File: src/rtl/time_msg_pkg.sv
// ============================================================================
// time_msg_pkg : constants and types shared by the time-sync formatter/parser
// Rev 1.0
// ============================================================================
`default_nettype none

package time_msg_pkg;

  localparam logic [7:0] ASCII_T     = 8'h54;
  localparam logic [7:0] ASCII_COLON = 8'h3A;
  localparam logic [7:0] ASCII_LF    = 8'h0A;
  localparam logic [7:0] ASCII_ZERO  = 8'h30;

  localparam int FRAME_LEN = 11;

  // Byte positions within "T:HH:MM:SS\n"
  localparam logic [3:0] IDX_PREFIX = 4'd0;
  localparam logic [3:0] IDX_SEP0   = 4'd1;
  localparam logic [3:0] IDX_H1     = 4'd2;
  localparam logic [3:0] IDX_H0     = 4'd3;
  localparam logic [3:0] IDX_SEP1   = 4'd4;
  localparam logic [3:0] IDX_M1     = 4'd5;
  localparam logic [3:0] IDX_M0     = 4'd6;
  localparam logic [3:0] IDX_SEP2   = 4'd7;
  localparam logic [3:0] IDX_S1     = 4'd8;
  localparam logic [3:0] IDX_S0     = 4'd9;
  localparam logic [3:0] IDX_LF     = 4'd10;

  typedef enum logic [1:0] {
    ST_IDLE = 2'd0,
    ST_XMIT = 2'd1,
    ST_DONE = 2'd2
  } state_t;

  typedef struct packed {
    logic [3:0] h1;
    logic [3:0] h0;
    logic [3:0] m1;
    logic [3:0] m0;
    logic [3:0] s1;
    logic [3:0] s0;
  } time_bcd_t;

  function automatic logic [7:0] digit_ascii(input logic [3:0] d);
    return ASCII_ZERO + {4'h0, d};
  endfunction

endpackage

`default_nettype wire

File: src/rtl/time_formatter_if.sv
// ============================================================================
// time_formatter_if : valid/ready byte stream toward the UART transmitter
// Rev 1.0
// ============================================================================
`default_nettype none

interface time_formatter_if;
  logic [7:0] data;
  logic       data_valid;
  logic       data_ready;

  modport master (output data, output data_valid, input data_ready);
  modport slave  (input data, input data_valid, output data_ready);
endinterface

`default_nettype wire

File: src/rtl/bin2bcd2.sv
// ============================================================================
// bin2bcd2 : combinational 6-bit binary to two BCD digits (0..63 -> "00".."63")
// Rev 1.0
// ============================================================================
`default_nettype none

module bin2bcd2 (
  input  logic [5:0] bin,
  output logic [3:0] tens,
  output logic [3:0] units
);

  assign tens  = 4'(bin / 6'd10);
  assign units = 4'(bin % 6'd10);

endmodule

`default_nettype wire

File: src/rtl/time_formatter.sv
// ============================================================================
// time_formatter : serialises a binary hh:mm:ss as the frame "T:HH:MM:SS\n"
// Rev 1.0
// ============================================================================
`default_nettype none

module time_formatter
  import time_msg_pkg::*;
#(
  parameter logic [7:0] PREFIX   = ASCII_T,
  parameter logic [7:0] SEP      = ASCII_COLON,
  parameter logic [7:0] LINE_END = ASCII_LF
) (
  input  logic                    clk,
  input  logic                    rst_n,
  input  logic                    send,
  input  logic [4:0]              hour,
  input  logic [5:0]              min,
  input  logic [5:0]              sec,
  time_formatter_if.master        stream,
  output logic                    busy,
  output logic                    done
);

  state_t     r_state, w_state_nxt;
  logic [3:0] r_idx, w_idx_nxt;
  time_bcd_t  r_bcd, w_bcd_in;
  logic       w_capture;
  logic [7:0] w_data;
  logic       w_valid;

  bin2bcd2 u_hour (.bin({1'b0, hour}), .tens(w_bcd_in.h1), .units(w_bcd_in.h0));
  bin2bcd2 u_min  (.bin(min),          .tens(w_bcd_in.m1), .units(w_bcd_in.m0));
  bin2bcd2 u_sec  (.bin(sec),          .tens(w_bcd_in.s1), .units(w_bcd_in.s0));

  always_ff @(posedge clk or negedge rst_n) begin
    if (!rst_n) begin
      r_state <= ST_IDLE;
      r_idx   <= 4'd0;
      r_bcd   <= '0;
    end else begin
      r_state <= w_state_nxt;
      r_idx   <= w_idx_nxt;
      if (w_capture) r_bcd <= w_bcd_in;
    end
  end

  // Outputs decode from registered state only, so valid never sees ready.
  always_comb begin
    w_state_nxt = r_state;
    w_idx_nxt   = r_idx;
    w_capture   = 1'b0;
    w_valid     = 1'b0;
    w_data      = 8'h00;
    busy        = 1'b0;
    done        = 1'b0;

    case (r_state)
      ST_IDLE: begin
        if (send) begin
          w_state_nxt = ST_XMIT;
          w_idx_nxt   = 4'd0;
          w_capture   = 1'b1;
        end
      end
      ST_XMIT: begin
        w_valid = 1'b1;
        busy    = 1'b1;
        if (stream.data_ready) begin
          if (r_idx == IDX_LF) begin
            w_state_nxt = ST_DONE;
            w_idx_nxt   = 4'd0;
          end else begin
            w_idx_nxt = r_idx + 4'd1;
          end
        end
      end
      ST_DONE: begin
        done        = 1'b1;
        w_state_nxt = ST_IDLE;
      end
      default: w_state_nxt = ST_IDLE;
    endcase

    if (w_valid) begin
      case (r_idx)
        IDX_PREFIX:                   w_data = PREFIX;
        IDX_SEP0, IDX_SEP1, IDX_SEP2: w_data = SEP;
        IDX_H1:                       w_data = digit_ascii(r_bcd.h1);
        IDX_H0:                       w_data = digit_ascii(r_bcd.h0);
        IDX_M1:                       w_data = digit_ascii(r_bcd.m1);
        IDX_M0:                       w_data = digit_ascii(r_bcd.m0);
        IDX_S1:                       w_data = digit_ascii(r_bcd.s1);
        IDX_S0:                       w_data = digit_ascii(r_bcd.s0);
        IDX_LF:                       w_data = LINE_END;
        default:                      w_data = 8'h00;
      endcase
    end
  end

  assign stream.data       = w_data;
  assign stream.data_valid = w_valid;

endmodule

`default_nettype wire

File: src/flat_wrapper.sv
// flat-port wrapper written by rule: the top's interface ports become plain ports
module time_formatter_flat import time_msg_pkg::*;
#(
  parameter logic [7:0] PREFIX   = ASCII_T,
  parameter logic [7:0] SEP      = ASCII_COLON,
  parameter logic [7:0] LINE_END = ASCII_LF
)
  (clk, rst_n, send, hour, min, sec, busy, done, stream_data, stream_data_valid, stream_data_ready);
  time_formatter_if stream_i ();
  input  logic clk;
  input  logic rst_n;
  input  logic send;
  input  logic [4:0] hour;
  input  logic [5:0] min;
  input  logic [5:0] sec;
  output logic busy;
  output logic done;
  output wire logic [$bits(stream_i.data)-1:0] stream_data;
  output wire logic [$bits(stream_i.data_valid)-1:0] stream_data_valid;
  input wire logic [$bits(stream_i.data_ready)-1:0] stream_data_ready;
  assign stream_data = stream_i.data;
  assign stream_data_valid = stream_i.data_valid;
  assign stream_i.data_ready = stream_data_ready;
  time_formatter #(.PREFIX(PREFIX), .SEP(SEP), .LINE_END(LINE_END)) u_core (.clk(clk), .rst_n(rst_n), .send(send), .hour(hour), .min(min), .sec(sec), .stream(stream_i), .busy(busy), .done(done));
endmodule
File: config.mk
export PLATFORM = ihp-sg13g2
export DESIGN_NAME = time_formatter_flat
export DESIGN_NICKNAME = d
export VERILOG_FILES = /design/src/rtl/time_msg_pkg.sv /design/src/rtl/time_formatter_if.sv /design/src/rtl/bin2bcd2.sv /design/src/rtl/time_formatter.sv /design/src/flat_wrapper.sv
export SDC_FILE = /design/constraint.sdc
export NUM_CORES = 1
export LEC_CHECK = 0
export BUFFER_PORTS_ARGS = -buffer_cell sg13g2_buf_1
export CORE_UTILIZATION = 61
export CTS_CLUSTER_SIZE = 4
export DETAILED_ROUTE_END_ITERATION = 10
export PLACE_DENSITY = 0.83
export SYNTH_ARGS = -nofsm -noshare
export SYNTH_HDL_FRONTEND = slang
export SYNTH_SLANG_ARGS = --single-unit
File: constraint.sdc
create_clock -name clk -period 1.6 [get_ports clk]
set_input_delay 0.16 -clock clk [delete_from_list [all_inputs] [get_ports clk]]
set_output_delay 0.16 -clock clk [all_outputs]
set_load 0.05 [all_outputs]
# Word level (Yosys, flattened, before mapping)
# Index checks and enable logic that the tools add are counted.
dict set report word_totals {
  wordCells 56
  output_inout_bits 11
  input_bits 21
  ff_bits 30
}
dict set report op_classes {
  reduce_logical 6
  n_mux 14
  n_addsub 7
  div 6
  n_eq_ne 15
}
# op n
set ops {}
lappend ops {{case mux 8 bit (9 select lines)} 1}
lappend ops {{adder 6 x 4 -> 7 bit, first input constant} 6}
lappend ops {{== test 4 x 3 -> 1 bit, second input constant} 4}
lappend ops {{divider 6 x 4 -> 6 bit, second input constant} 2}
lappend ops {{== test 4 bit, second input constant} 3}
lappend ops {{modulo 6 x 4 -> 6 bit, second input constant} 2}
lappend ops {{2-to-1 mux 4 bit} 3}
lappend ops {{== test 4 x 2 -> 1 bit, second input constant} 2}
lappend ops {{2-to-1 mux 8 bit} 1}
lappend ops {{case mux 4 bit (2 select lines)} 1}
lappend ops {{divider 5 x 4 -> 6 bit, second input constant} 1}
lappend ops {{modulo 5 x 4 -> 6 bit, second input constant} 1}
lappend ops {{2-to-1 mux 2 bit} 3}
lappend ops {{AND reduction 3 bit} 2}
lappend ops {{adder 4 x 1 -> 4 bit, second input constant} 1}
lappend ops {{== test 4 x 1 -> 1 bit, second input constant} 1}
lappend ops {{zero test 4 bit} 1}
lappend ops {{2-to-1 mux 1 bit} 4}
lappend ops {{!= test 2 bit, second input constant} 2}
lappend ops {{case mux 2 bit (2 select lines)} 1}
lappend ops {{OR reduction 3 bit} 1}
lappend ops {{== test 2 x 1 -> 1 bit, second input constant} 1}
lappend ops {{== test 2 bit, second input constant} 1}
lappend ops {{zero test 2 bit} 1}
lappend ops {{2 further kinds} 2}

# Longest topological paths before layout
# Gate-level depths: netlist of run 1.
dict set report depth {
  word_depth 4
  ltp_mapped 6
  mapped_depth_nobuf 6
}

# Cells and area by module
# A second synthesis of run 1 with hierarchy kept.
dict set report hier_totals {
  hier_cells 308
  area_unflattened_um2 4584.6
}
# module seq_area_each_um2 instances area_each_um2 cells_each
set by_module_without_submodules {}
lappend by_module_without_submodules {time_formatter 1469.7 1 2995.5 161}
lappend by_module_without_submodules {bin2bcd2 0.0 3 529.7 49}

# Worst setup path before layout of run 1
# No wires, ideal clock.
dict set report synth_timing {
  path_kind {reg2out}
  start {reg u_core.r_state[1]}
  end {out stream_data[5]}
  n_path_buf 0
  path_slack_ps 282
  t_required_ps 1440
  arrival_ps 1158
  path_stages_with_launch 5
  cell_sequence {dfrbpq_1 > nand2b_1 > inv_4 > and2_1 > nor2b_1}
}
dict set report synth_between {
  elab_chain_len 3
}
# item line
set synth_rtl {}
lappend synth_rtl {{from (decl)} time_formatter.sv:25} ;# state_t r_state, w_state_nxt;
lappend synth_rtl {{from (signal assigned)} time_formatter.sv:42} ;# r_state <= w_state_nxt;
lappend synth_rtl {{== test 2 x 1 -> 1 bit} -}
lappend synth_rtl {{2-to-1 mux 1 bit} -}
lappend synth_rtl {{via busy} flat_wrapper.sv:16} ;# output logic busy;
lappend synth_rtl {{2-to-1 mux 8 bit} time_formatter.sv:85} ;# if (w_valid) begin
lappend synth_rtl {{to (decl)} flat_wrapper.sv:18} ;# output wire logic [$bits(stream_i.data)-1:0] stream_data;
# The timed path passes the listed nets, and every way through them passes these cells.

# Final worst setup path of run 1
dict set report layout_timing {
  start {reg u_core.r_idx[3]}
  end {out stream_data[0]}
}
dict set report layout_between {
  elab_chain_len 4
  elab_cells_between_ends 14
}
# item line
set layout_rtl {}
lappend layout_rtl {{from (decl)} time_formatter.sv:26} ;# logic [3:0] r_idx, w_idx_nxt;
lappend layout_rtl {{from (signal assigned)} time_formatter.sv:43} ;# r_idx <= w_idx_nxt;
lappend layout_rtl {{== test 4 x 1 -> 1 bit or == test 4 x 3 -> 1 bit (tied branches)} time_formatter.sv:86} ;# case (r_idx)
lappend layout_rtl {{OR reduction 3 bit} time_formatter.sv:86}
lappend layout_rtl {{case mux 8 bit (9 select lines) (*)} time_formatter.sv:86}
lappend layout_rtl {{2-to-1 mux 8 bit (*)} time_formatter.sv:85}
# Every way passes the cells marked *; elsewhere a longest branch is shown, timed or not.

==> results.txt, run 1 <==
syn nets -> 290
Mapped Cells -> 269
layout cell share with drive strength beyond 1 -> 0.03548
Final Max Slew Viols -> 0
Seq cells post-synth -> 26
first-pass GRT wire length -> 9820 um
TritonCTS buffer count -> 5
pins over their fanout limit -> 0
Die Footprint -> 12450 um2
# setup viols final -> 0
GPL Wtd Cong -> 0.4746
Slew @ Worst Pin -> 235.9 ps
register area share after synthesis -> 0.3560
leakage power -> 116.7 nW
unrepaired setup endpoints after global routing -> false
vias in the first global route -> 1778
maxcap violations -> 0
Post-CTS Setup Repair Bufs -> 0
Metal3 wire len -> 2441 um
post-route ant nets -> 0
largest cells by area after synthesis -> dfrbpq_1 36%, o21ai_1 8.9%, nor2b_1 6.6%
Total Nets Final -> 331
Crit Path Max Fanout -> 8
Synth area leader -> dfrbpq_1
Metal4 routed WL -> 135 um
Synth top area share -> 0.3560
hpwl dp -> 4896 um
remaining global-route overflow -> 0
DR vias/cell -> 6.013
die width -> 111.6 um
worst rel slew slack -> 0.9059
# DRC -> 0
htree depth -> 2
CP Capture Type -> primary output
synth-to-layout area growth -> 8.215%
Worst Path Arrival -> 1250 ps
period utilisation layout -> 0.8823
# fillers -> 291
setup slack after layout -> 188.3 ps
Yosys cell types -> 30
tap cells -> 0
hold crit path type -> primary input to register
WL Metal2 -> 3400 um
setup_tns -> 0 ps
WL per Instance -> 19.28 um
Vert. Die Dim -> 111.6 um
Worst-path clk slew -> 50 ps
WS Path Type -> register to primary output
pin count of the biggest net entering global routing -> 9
CTS tree -> done
Clock Sinks -> 26
Detailed Routing Iterations Pass 1 -> 4
Startpoint Class -> register
GRT Total Usage -> 0.06778
core outline area -> 5481 um2
I/O pins -> 32
worst skew pair latency -> 190 ps
syn avg cell area -> 13.30 um2
Root Buffer -> buf_4
worst endpoint required time -> 1440 ps
post-place setup slack -> 366.1 ps
YS warnings -> 1
final hold vios -> 0
initial antenna violation count -> 0
Port Buf Inserts -> 30
Cell Pwr Density -> 737.8 nW/um2
clk_skew -> 6.078 ps
Vias -> 1864
mapped cell area -> 3578 um2
fin crit period -> 1412 ps
Inserted Diodes -> 0
top_reg_cell synth -> dfrbpq_1
row cnt -> 19
CTS Buffer Depth -> 2
drt initial violations -> 119
Max VDD drop -> 5.143 mV
initial core utilization -> 0.6528
status -> completed
maximum operating frequency -> 708.4 MHz
final WL -> 5977 um
## worst paths after layout
| check | cells past startpoint | slack, ps | startpoint | to |
|---|---|---|---|---|
| setup / recovery | 7 | 190 | u_core.r_idx[3] | stream_data[0] |
| hold / removal | 2 | 140 | stream_data_ready | u_core.r_state[1] |
| setup reg to reg | 6 | 450 | u_core.r_idx[3] | u_core.r_idx[1] |
| hold reg to reg | 2 | 290 | u_core.r_bcd[17] | u_core.r_bcd[17] |
| max in group asynchronous | 3 | 890 | rst_n | u_core.r_idx[1] |
| min in group asynchronous | 1 | 290 | rst_n | u_core.r_state[0] |
## worst max-delay path: stages, from the launching register on
cell,delay (ps)
dfrbpq_1,240
buf_1,170
nor2b_1,160
a221oi_1,100
a21oi_1,90
nand2_1,70
o21ai_1,60
buf_2,170
## synthesized netlist by cell type (7+ instances only)
cell type / number
inv_1: 7
nor2_1: 28
o21ai_1: 35
nand2b_1: 14
buf_2: 7
a221oi_1: 9
nand2_1: 30
mux2_1: 10
nor3_1: 11
buf_1: 10
a21oi_1: 12
and2_1: 7
nor2b_1: 26
a22oi_1: 10
dfrbpq_1: 26
## metrics by stage
step                      hold WS (ps)  cell area, um2  cells  total power [mW]    util
after floorplan                  250.5            3578    269             2.354       -
after global placement           274.5            3787    303             2.596  0.6908
after detailed placement         275.2            3787    303             2.619  0.6908
after CTS                        131.8            3870    310             2.865  0.7061
after global routing             132.9            3872    310             3.033  0.7064
final                            135.5            3872    310             2.857  0.7064
## flip-flops by register name (all words and copies together), names as in the netlist
register and flops:
u_core.r_bcd 20, u_core.r_idx 4, u_core.r_state 2
## where the power goes
group	switching, mW	internal, mW
clock	0.131	0.119
sequential	0.127	1.28
combinational	0.751	0.445
total	1.01	1.85
## metal layers
layer   share of wire  global-route usage
Metal2           0.57              0.1857
Metal3           0.41             0.09662
Metal4          0.023                   0
Metal5              0                   0
## cells by family after synthesis
kind of cell	share of synthesized area
other cells	0.002029
buf+inv	0.06644
compound gates	0.1896
mux	0.05072
flops	0.3560
xor+xnor	0.02029
simple gates	0.3149
## placed cells by master (no fill, tap or decap), types with 2 or more instances in the layout
cell type	netlist	final
nand3b_1	2	2
buf_4	2	5
nor4_1	5	5
o21ai_1	35	35
nor2b_1	26	26
dfrbpq_1	26	26
xnor2_1	4	4
a21oi_1	12	12
a22oi_1	10	10
nand3_1	2	2
nor2_1	28	28
and2_1	7	7
nand2_1	30	30
mux2_1	10	10
nand4_1	3	3
a221oi_1	9	9
buf_2	7	4
nor3_1	11	11
nand2b_1	14	14
buf_1	10	50
inv_1	7	9
## what timing repair did
item                                    4_1_cts  5_1_grt
gates resized for setup                       0        1
endpoints found under the setup margin        0        1
hold buffers                                  0        0
## area by class of cell
type                    count  area, um2  share of cell area
flip-flops and latches     26       1274              0.3290
clock inverters             2      10.89            0.002812
clock buffers               5      72.58             0.01874
repair buffers             54      399.2              0.1031
multi-input cells         214       2059              0.5319
inverters                   8      48.99             0.01265
tie cells                   1      7.258            0.001874
No activity file was read; power rests on OpenSTA's default activity.
==> run 2, diff against run 1 <==
==> constraint.sdc (replaced) <==
create_clock -name clk -period 1.6 [get_ports clk]
set_input_delay 0.32 -clock clk [delete_from_list [all_inputs] [get_ports clk]]
set_output_delay 0.32 -clock clk [all_outputs]
set_load 0.05 [all_outputs]
==> run 2 against run 1 <==
  * Sequential share of layout area decreased by 0.32 points
  * Largest power group unchanged
  * Routed wire length increased by 4.2%
  * Clock power increased by 2%
  * Design area increased by 0.98%
  * Setup slack got worse by 48 ps
  * Register-to-register slack improved by 20 ps
  * Clock-buffer cell count unchanged
  * First-iteration DRC count increased by 27%
  * Via count increased by 4.8%
==> results.txt, run 2 (same netlist as run 1, synthesis figures left out) <==
status -> completed
cell family with most CP delay -> buffers and inverters
hpwl dp -> 4998 um (+2.1%)
# DRC -> 0 (unchanged)
Min Hold Slack -> 289.4 ps (+153.8 ps)
Post-CTS Setup Repair Bufs -> 0 (unchanged)
setup_tns -> 0 ps (unchanged)
commonest non-fill, non-tap cell in the layout -> buf_1
die width -> 111.6 um (unchanged)
layout cell share with drive strength beyond 1 -> 0.05431 (+0.01883)
Crit Path Max Fanout -> 6 (-2)
CP Buf/Inv Count -> 2 (unchanged)
WL Metal2 -> 3322 um (-2.3%)
row cnt -> 19 (unchanged)
Clock Sinks -> 26 (unchanged)
Die Footprint -> 12450 um2 (unchanged)
Cell Pwr Density -> 745.8 nW/um2 (+1.1%)
GPL Wtd Cong -> 0.4780 (+0.72%)
worst endpoint required time -> 1280 ps (-160 ps)
worst skew pair latency -> 200 ps (about the same)
final WL -> 6226 um (+4.2%)
# setup viols final -> 0 (unchanged)
GRT Total Usage -> 0.06978 (+0.001999)
Vert. Die Dim -> 111.6 um (unchanged)
CTS Buffer Depth -> 2 (unchanged)
Crit path depth -> 5 (-2)
Metal4 routed WL -> 359 um (+170%)
core outline area -> 5481 um2 (unchanged)
launch point of the worst hold path -> u_core.r_bcd[14]
Detailed Routing Iterations Pass 1 -> 4 (unchanged)
Max Used Layer -> Metal4
Reg-to-Reg End -> u_core.r_idx[1]
Top Registers -> u_core.r_bcd x20, u_core.r_idx x4, u_core.r_state x2
reg2reg setup slack -> 470 ps (+20 ps)
Total Nets Final -> 334 (+0.91%)
initial antenna violation count -> 0 (unchanged)
Worst Hold End -> u_core.r_bcd[14]
Port Buf Inserts -> 30 (unchanged)
CP Capture Type -> primary output
CTS tree -> done
tap cells -> 0 (unchanged)
vias in the first global route -> 1813 (+2.0%)
pin count of the biggest net entering global routing -> 9 (unchanged)
Root Buffer -> buf_4
fin crit period -> 1459 ps (+47.57 ps)
Final Max Slew Viols -> 0 (unchanged)
hold crit path type -> register to register
max FFs per register -> 20 (unchanged)
Worst Path Arrival -> 1140 ps (-110 ps)
pins over their fanout limit -> 0 (unchanged)
maxcap violations -> 0 (unchanged)
worst rel slew slack -> 0.9113 (+0.005415)
WS Path Type -> register to primary output
htree depth -> 2 (unchanged)
Metal3 wire len -> 2544 um (+4.2%)
initial core utilization -> 0.6528 (unchanged)
Hold Crit Depth -> 2 (unchanged)
Startpoint Class -> register
Worst-path clk slew -> 40 ps (about the same)
first-pass GRT wire length -> 10150 um (+3.4%)
clk_skew -> 6.177 ps (+0.09910 ps)
maximum operating frequency -> 685.3 MHz (-3.3%)
leakage power -> 116.1 nW (-0.50%)
Slowest-stage cell, CP -> dfrbpq_1
reg-to-reg critical path startpoint -> u_core.r_idx[0]
WL per Instance -> 19.89 um (+3.2%)
Slew @ Worst Pin -> 222.3 ps (-13.58 ps)
unrepaired setup endpoints after global routing -> false
TritonCTS buffer count -> 5 (unchanged)
Inserted Diodes -> 0 (unchanged)
cells along the critical path -> buf_1 > nand3b_1 > nor2b_1 > a221oi_1 > buf_2
Worst Setup SP -> u_core.r_idx[0]
cells on worst reg2reg path -> 6 (unchanged)
DR vias/cell -> 6.243 (+3.8%)
Vias -> 1954 (+4.8%)
Top reg by flops -> u_core.r_bcd
period utilisation layout -> 0.9121 (+0.02973)
final hold vios -> 0 (unchanged)
Max stage delay on crit path -> 220 ps (-20 ps)
hold-fix buffers at CTS -> 0 (unchanged)
post-route ant nets -> 0 (unchanged)
drt initial violations -> 151 (+27%)
Max VDD drop -> 4.999 mV (-2.8%)
synth-to-layout area growth -> 9.280%
commonest cells after routing, fill and taps aside -> 47 x buf_1, 35 x o21ai_1, 30 x nand2_1
remaining global-route overflow -> 0 (unchanged)
I/O pins -> 32 (unchanged)
[run 2: cell count changes in the layout (fill, tap and decap cells not counted)]
cell,before,now
buf_1,50,47
buf_2,4,9
buf_4,5,6
[run 2: per-layer routing]
layer / GRT usage / vias to the layer above
Metal1: - / 1034
Metal2: 0.1908 / 851
Metal3: 0.09750 / 69
Metal4: 0.003083 / 0
Metal5: 0 / -
[run 2: worst max-delay path by stage]
stage,to
finish,stream_data[3]
detailed placement,stream_data[2]
global route,stream_data[1]
CTS,stream_data[2]
global placement,stream_data[2]
floorplan,stream_data[5]
[run 2: metrics by stage]
stage	instances	utilization	cell area (um2)	setup slack, ps	total power, mW
after global routing	313	0.7133	3910	17.98	3.110
after detailed placement	306	0.6945	3807	249.0	2.640
after floorplan	269	-	3578	122.5	2.354
after global placement	306	0.6945	3807	278.5	2.610
final	313	0.7133	3910	140.7	2.916
after CTS	313	0.7097	3890	25.43	2.895
[run 2: tightest hold or removal path, delay by kind of cell, from the launching register on]
| kind | cells | cell delay (ps) |
|---|---|---|
| flops | 1 | 190 |
| compound gates | 1 | 40 |
| simple gates | 1 | 40 |
[run 2: repair_timing]
item                       in CTS  in global routing
setup endpoints to repair       0                  5
hold endpoints to repair        0                  0
resized for setup               0                  9
[run 2: final cells by class]
class	instances	area, um2
Tie cell	1	7.258
Clock inverter	2	10.89
Sequential cell	26	1274
Fill cell	281	1571
Multi-Input combinational cell	214	2059
Clock buffer	5	72.58
Timing Repair Buffer	57	437.3
Inverter	8	48.99
[run 2: power by group]
part / total [mW] / switching, mW / internal, mW
Clock: 0.255 / 0.136 / 0.119
Sequential: 1.40 / 0.119 / 1.28
Combinational: 1.26 / 0.780 / 0.478
==> run 3, diff against run 2 <==
- CORE_MARGIN: not set -> 22
- PLACE_DENSITY: 0.83 -> 0.85
==> run 3 against run 2 <==
  * Sequential share of layout area fell by 0.34 points
  * Global-route usage shrank 0.53 points
  * Combinational power is essentially flat
  * Register-to-register slack lost 20 ps
  * Clock skew fell by 0.97 ps
  * Flip-flop and latch count did not move
  * Total power grew 1.6%
  * Non-clock buffer count grew 1
  * Largest power group unchanged
  * Highest routed layer unchanged
==> results.txt, run 3 (same netlist as run 1, synthesis figures left out) <==
worst rel slew slack -> 0.9029 (-0.008465)
post-route ant nets -> 0 (unchanged)
first-pass GRT wire length -> 10790 um (+6.2%)
Top reg by flops -> u_core.r_bcd
GRT Total Usage -> 0.06450 (-0.005286)
commonest non-fill, non-tap cell in the layout -> buf_1
layout cell share with drive strength beyond 1 -> 0.04777 (-0.006542)
clk_skew -> 5.204 ps (-0.9728 ps)
commonest cells after routing, fill and taps aside -> 50 x buf_1, 35 x o21ai_1, 30 x nand2_1
Final Max Slew Viols -> 0 (unchanged)
worst endpoint required time -> 1280 ps (about the same)
htree depth -> 2 (unchanged)
launch point of the worst hold path -> u_core.r_bcd[6]
setup_tns -> 0 ps (unchanged)
Inserted Diodes -> 0 (unchanged)
WL per Instance -> 20.41 um (+2.6%)
Total Nets Final -> 335 (+0.30%)
cells along the critical path -> buf_2 > nand3b_1 > nor2b_1 > a221oi_1 > buf_1
status -> completed
row cnt -> 20 (+1)
CTS tree -> done
Vias -> 1962 (+0.41%)
final design instance area without fill -> 3952 um2 (+1.1%)
Startpoint Class -> register
hold crit path type -> register to register
# setup viols final -> 0 (unchanged)
Crit Path Max Fanout -> 8 (+2)
die width -> 120.6 um (+8.1%)
Die Footprint -> 14540 um2 (+17%)
# fillers -> 297 (+5.7%)
core outline area -> 5770 um2 (+5.3%)
final hold vios -> 0 (unchanged)
unrepaired setup endpoints after global routing -> false
WS Path Type -> register to primary output
Clock Sinks -> 26 (unchanged)
tap cells -> 0 (unchanged)
Cell Pwr Density -> 749.6 nW/um2 (+0.52%)
Worst Hold End -> u_core.r_bcd[6]
Worst-path clk slew -> 50 ps (about the same)
hpwl dp -> 5090 um (+1.8%)
dpl cells -> 307 (+0.33%)
reg-to-reg critical path startpoint -> u_core.r_idx[3]
maximum operating frequency -> 666.3 MHz (-2.8%)
synth-to-layout area growth -> 10.45%
Max stage delay on crit path -> 260 ps (+40 ps)
reg2reg setup slack -> 450 ps (-20 ps)
Top Registers -> u_core.r_bcd x20, u_core.r_idx x4, u_core.r_state x2
Cell Area, Placed -> 3863 um2 (+1.5%)
period utilisation layout -> 0.9381 (+0.02602)
final WL -> 6410 um (+3.0%)
max FFs per register -> 20 (unchanged)
Worst Path Arrival -> 1180 ps (+40 ps)
leakage power -> 132.2 nW (+14%)
worst skew pair latency -> 200 ps (about the same)
pins over their fanout limit -> 0 (unchanged)
fin crit period -> 1501 ps (+41.63 ps)
GPL Wtd Cong -> 0.5003 (+4.7%)
initial antenna violation count -> 0 (unchanged)
maxcap violations -> 0 (unchanged)
Vert. Die Dim -> 120.6 um (+8.1%)
remaining global-route overflow -> 0 (unchanged)
CTS Buffer Depth -> 2 (unchanged)
vias in the first global route -> 1910 (+5.4%)
Hold Crit Depth -> 2 (unchanged)
pin count of the biggest net entering global routing -> 9 (unchanged)
final cell count without fillers -> 314 (+0.32%)
Min Hold Slack -> 290.1 ps (+0.6820 ps)
Detailed Routing Iterations Pass 1 -> 4 (unchanged)
# DRC -> 0 (unchanged)
Max VDD drop -> 6.830 mV (+37%)
cells on worst reg2reg path -> 6 (unchanged)
CP Capture Type -> primary output
initial core utilization -> 0.6201 (-0.03264)
Port Buf Inserts -> 30 (unchanged)
Reg-to-Reg End -> u_core.r_idx[1]
TritonCTS buffer count -> 5 (unchanged)
DR vias/cell -> 6.248 (about the same)
Post-CTS Setup Repair Bufs -> 0 (unchanged)
Slew @ Worst Pin -> 243.6 ps (+21.23 ps)
drt initial violations -> 79 (-48%)
I/O pins -> 32 (unchanged)
Slowest-stage cell, CP -> dfrbpq_1
Root Buffer -> buf_4
run 3: cell count changes in the layout (fill, tap and decap cells not counted), sizes merged:
cell,change
buf,+1
run 3: critical path: cells and delay by family (launching register included):
| kind | cells | cell delay (ps) |
|---|---|---|
| AOI/OAI and AO/OA | 1 | 150 |
| DFF | 1 | 260 |
| and+or+nand+nor | 2 | 200 |
| buffers and inverters | 2 | 370 |
run 3: cell type report:
type                            count  area (um2)  area share
Clock buffer                        5       72.58     0.01837
Clock inverter                      2       10.89    0.002755
Inverter                            8       48.99     0.01240
Timing Repair Buffer               58       479.0      0.1212
Multi-Input combinational cell    214        2059      0.5211
Tie cell                            1       7.258    0.001837
Sequential cell                    26        1274      0.3223
run 3: layer usage:
| metal | global-route usage | routed length, um |
|---|---|---|
| Metal5 | 0 | 0 |
| Metal3 | 0.09066 | 2692 |
| Metal2 | 0.1743 | 3420 |
| Metal4 | 0.004692 | 296 |
run 3: worst max-delay path by stage:
stage / slack, ps / from / cells after the start / end
2_1_floorplan: 120 / u_core.r_state[1] / 4 / stream_data[5]
3_3_place_gp: 310 / u_core.r_idx[1] / 7 / stream_data[0]
3_5_place_dp: 280 / u_core.r_idx[1] / 7 / stream_data[0]
4_1_cts: 50 / u_core.r_idx[1] / 7 / stream_data[0]
5_1_grt: 7 / u_core.r_idx[3] / 5 / stream_data[3]
6_report: 100 / u_core.r_idx[3] / 5 / stream_data[3]
run 3: power breakdown:
group	switching, mW	total (mW)	internal, mW
registers	0.133	1.42	1.28
logic	0.770	1.29	0.523
clock network	0.134	0.254	0.119
total	1.04	2.96	1.93
run 3: metrics by stage:
step | worst slack [ps] | utilization | total power [mW]
after floorplan | 122.5 | - | 2.354
after global placement | 307.2 | 0.6695 | 2.679
after detailed placement | 281.2 | 0.6695 | 2.706
after CTS | 51.93 | 0.6840 | 2.960
after global routing | 7.306 | 0.6849 | 3.134
final | 99.07 | 0.6849 | 2.962
run 3: timing repair:
item / CTS / global route
gates resized for setup: 0 / 3
hold buffers: 0 / 0
endpoints found under the setup margin: 0 / 3
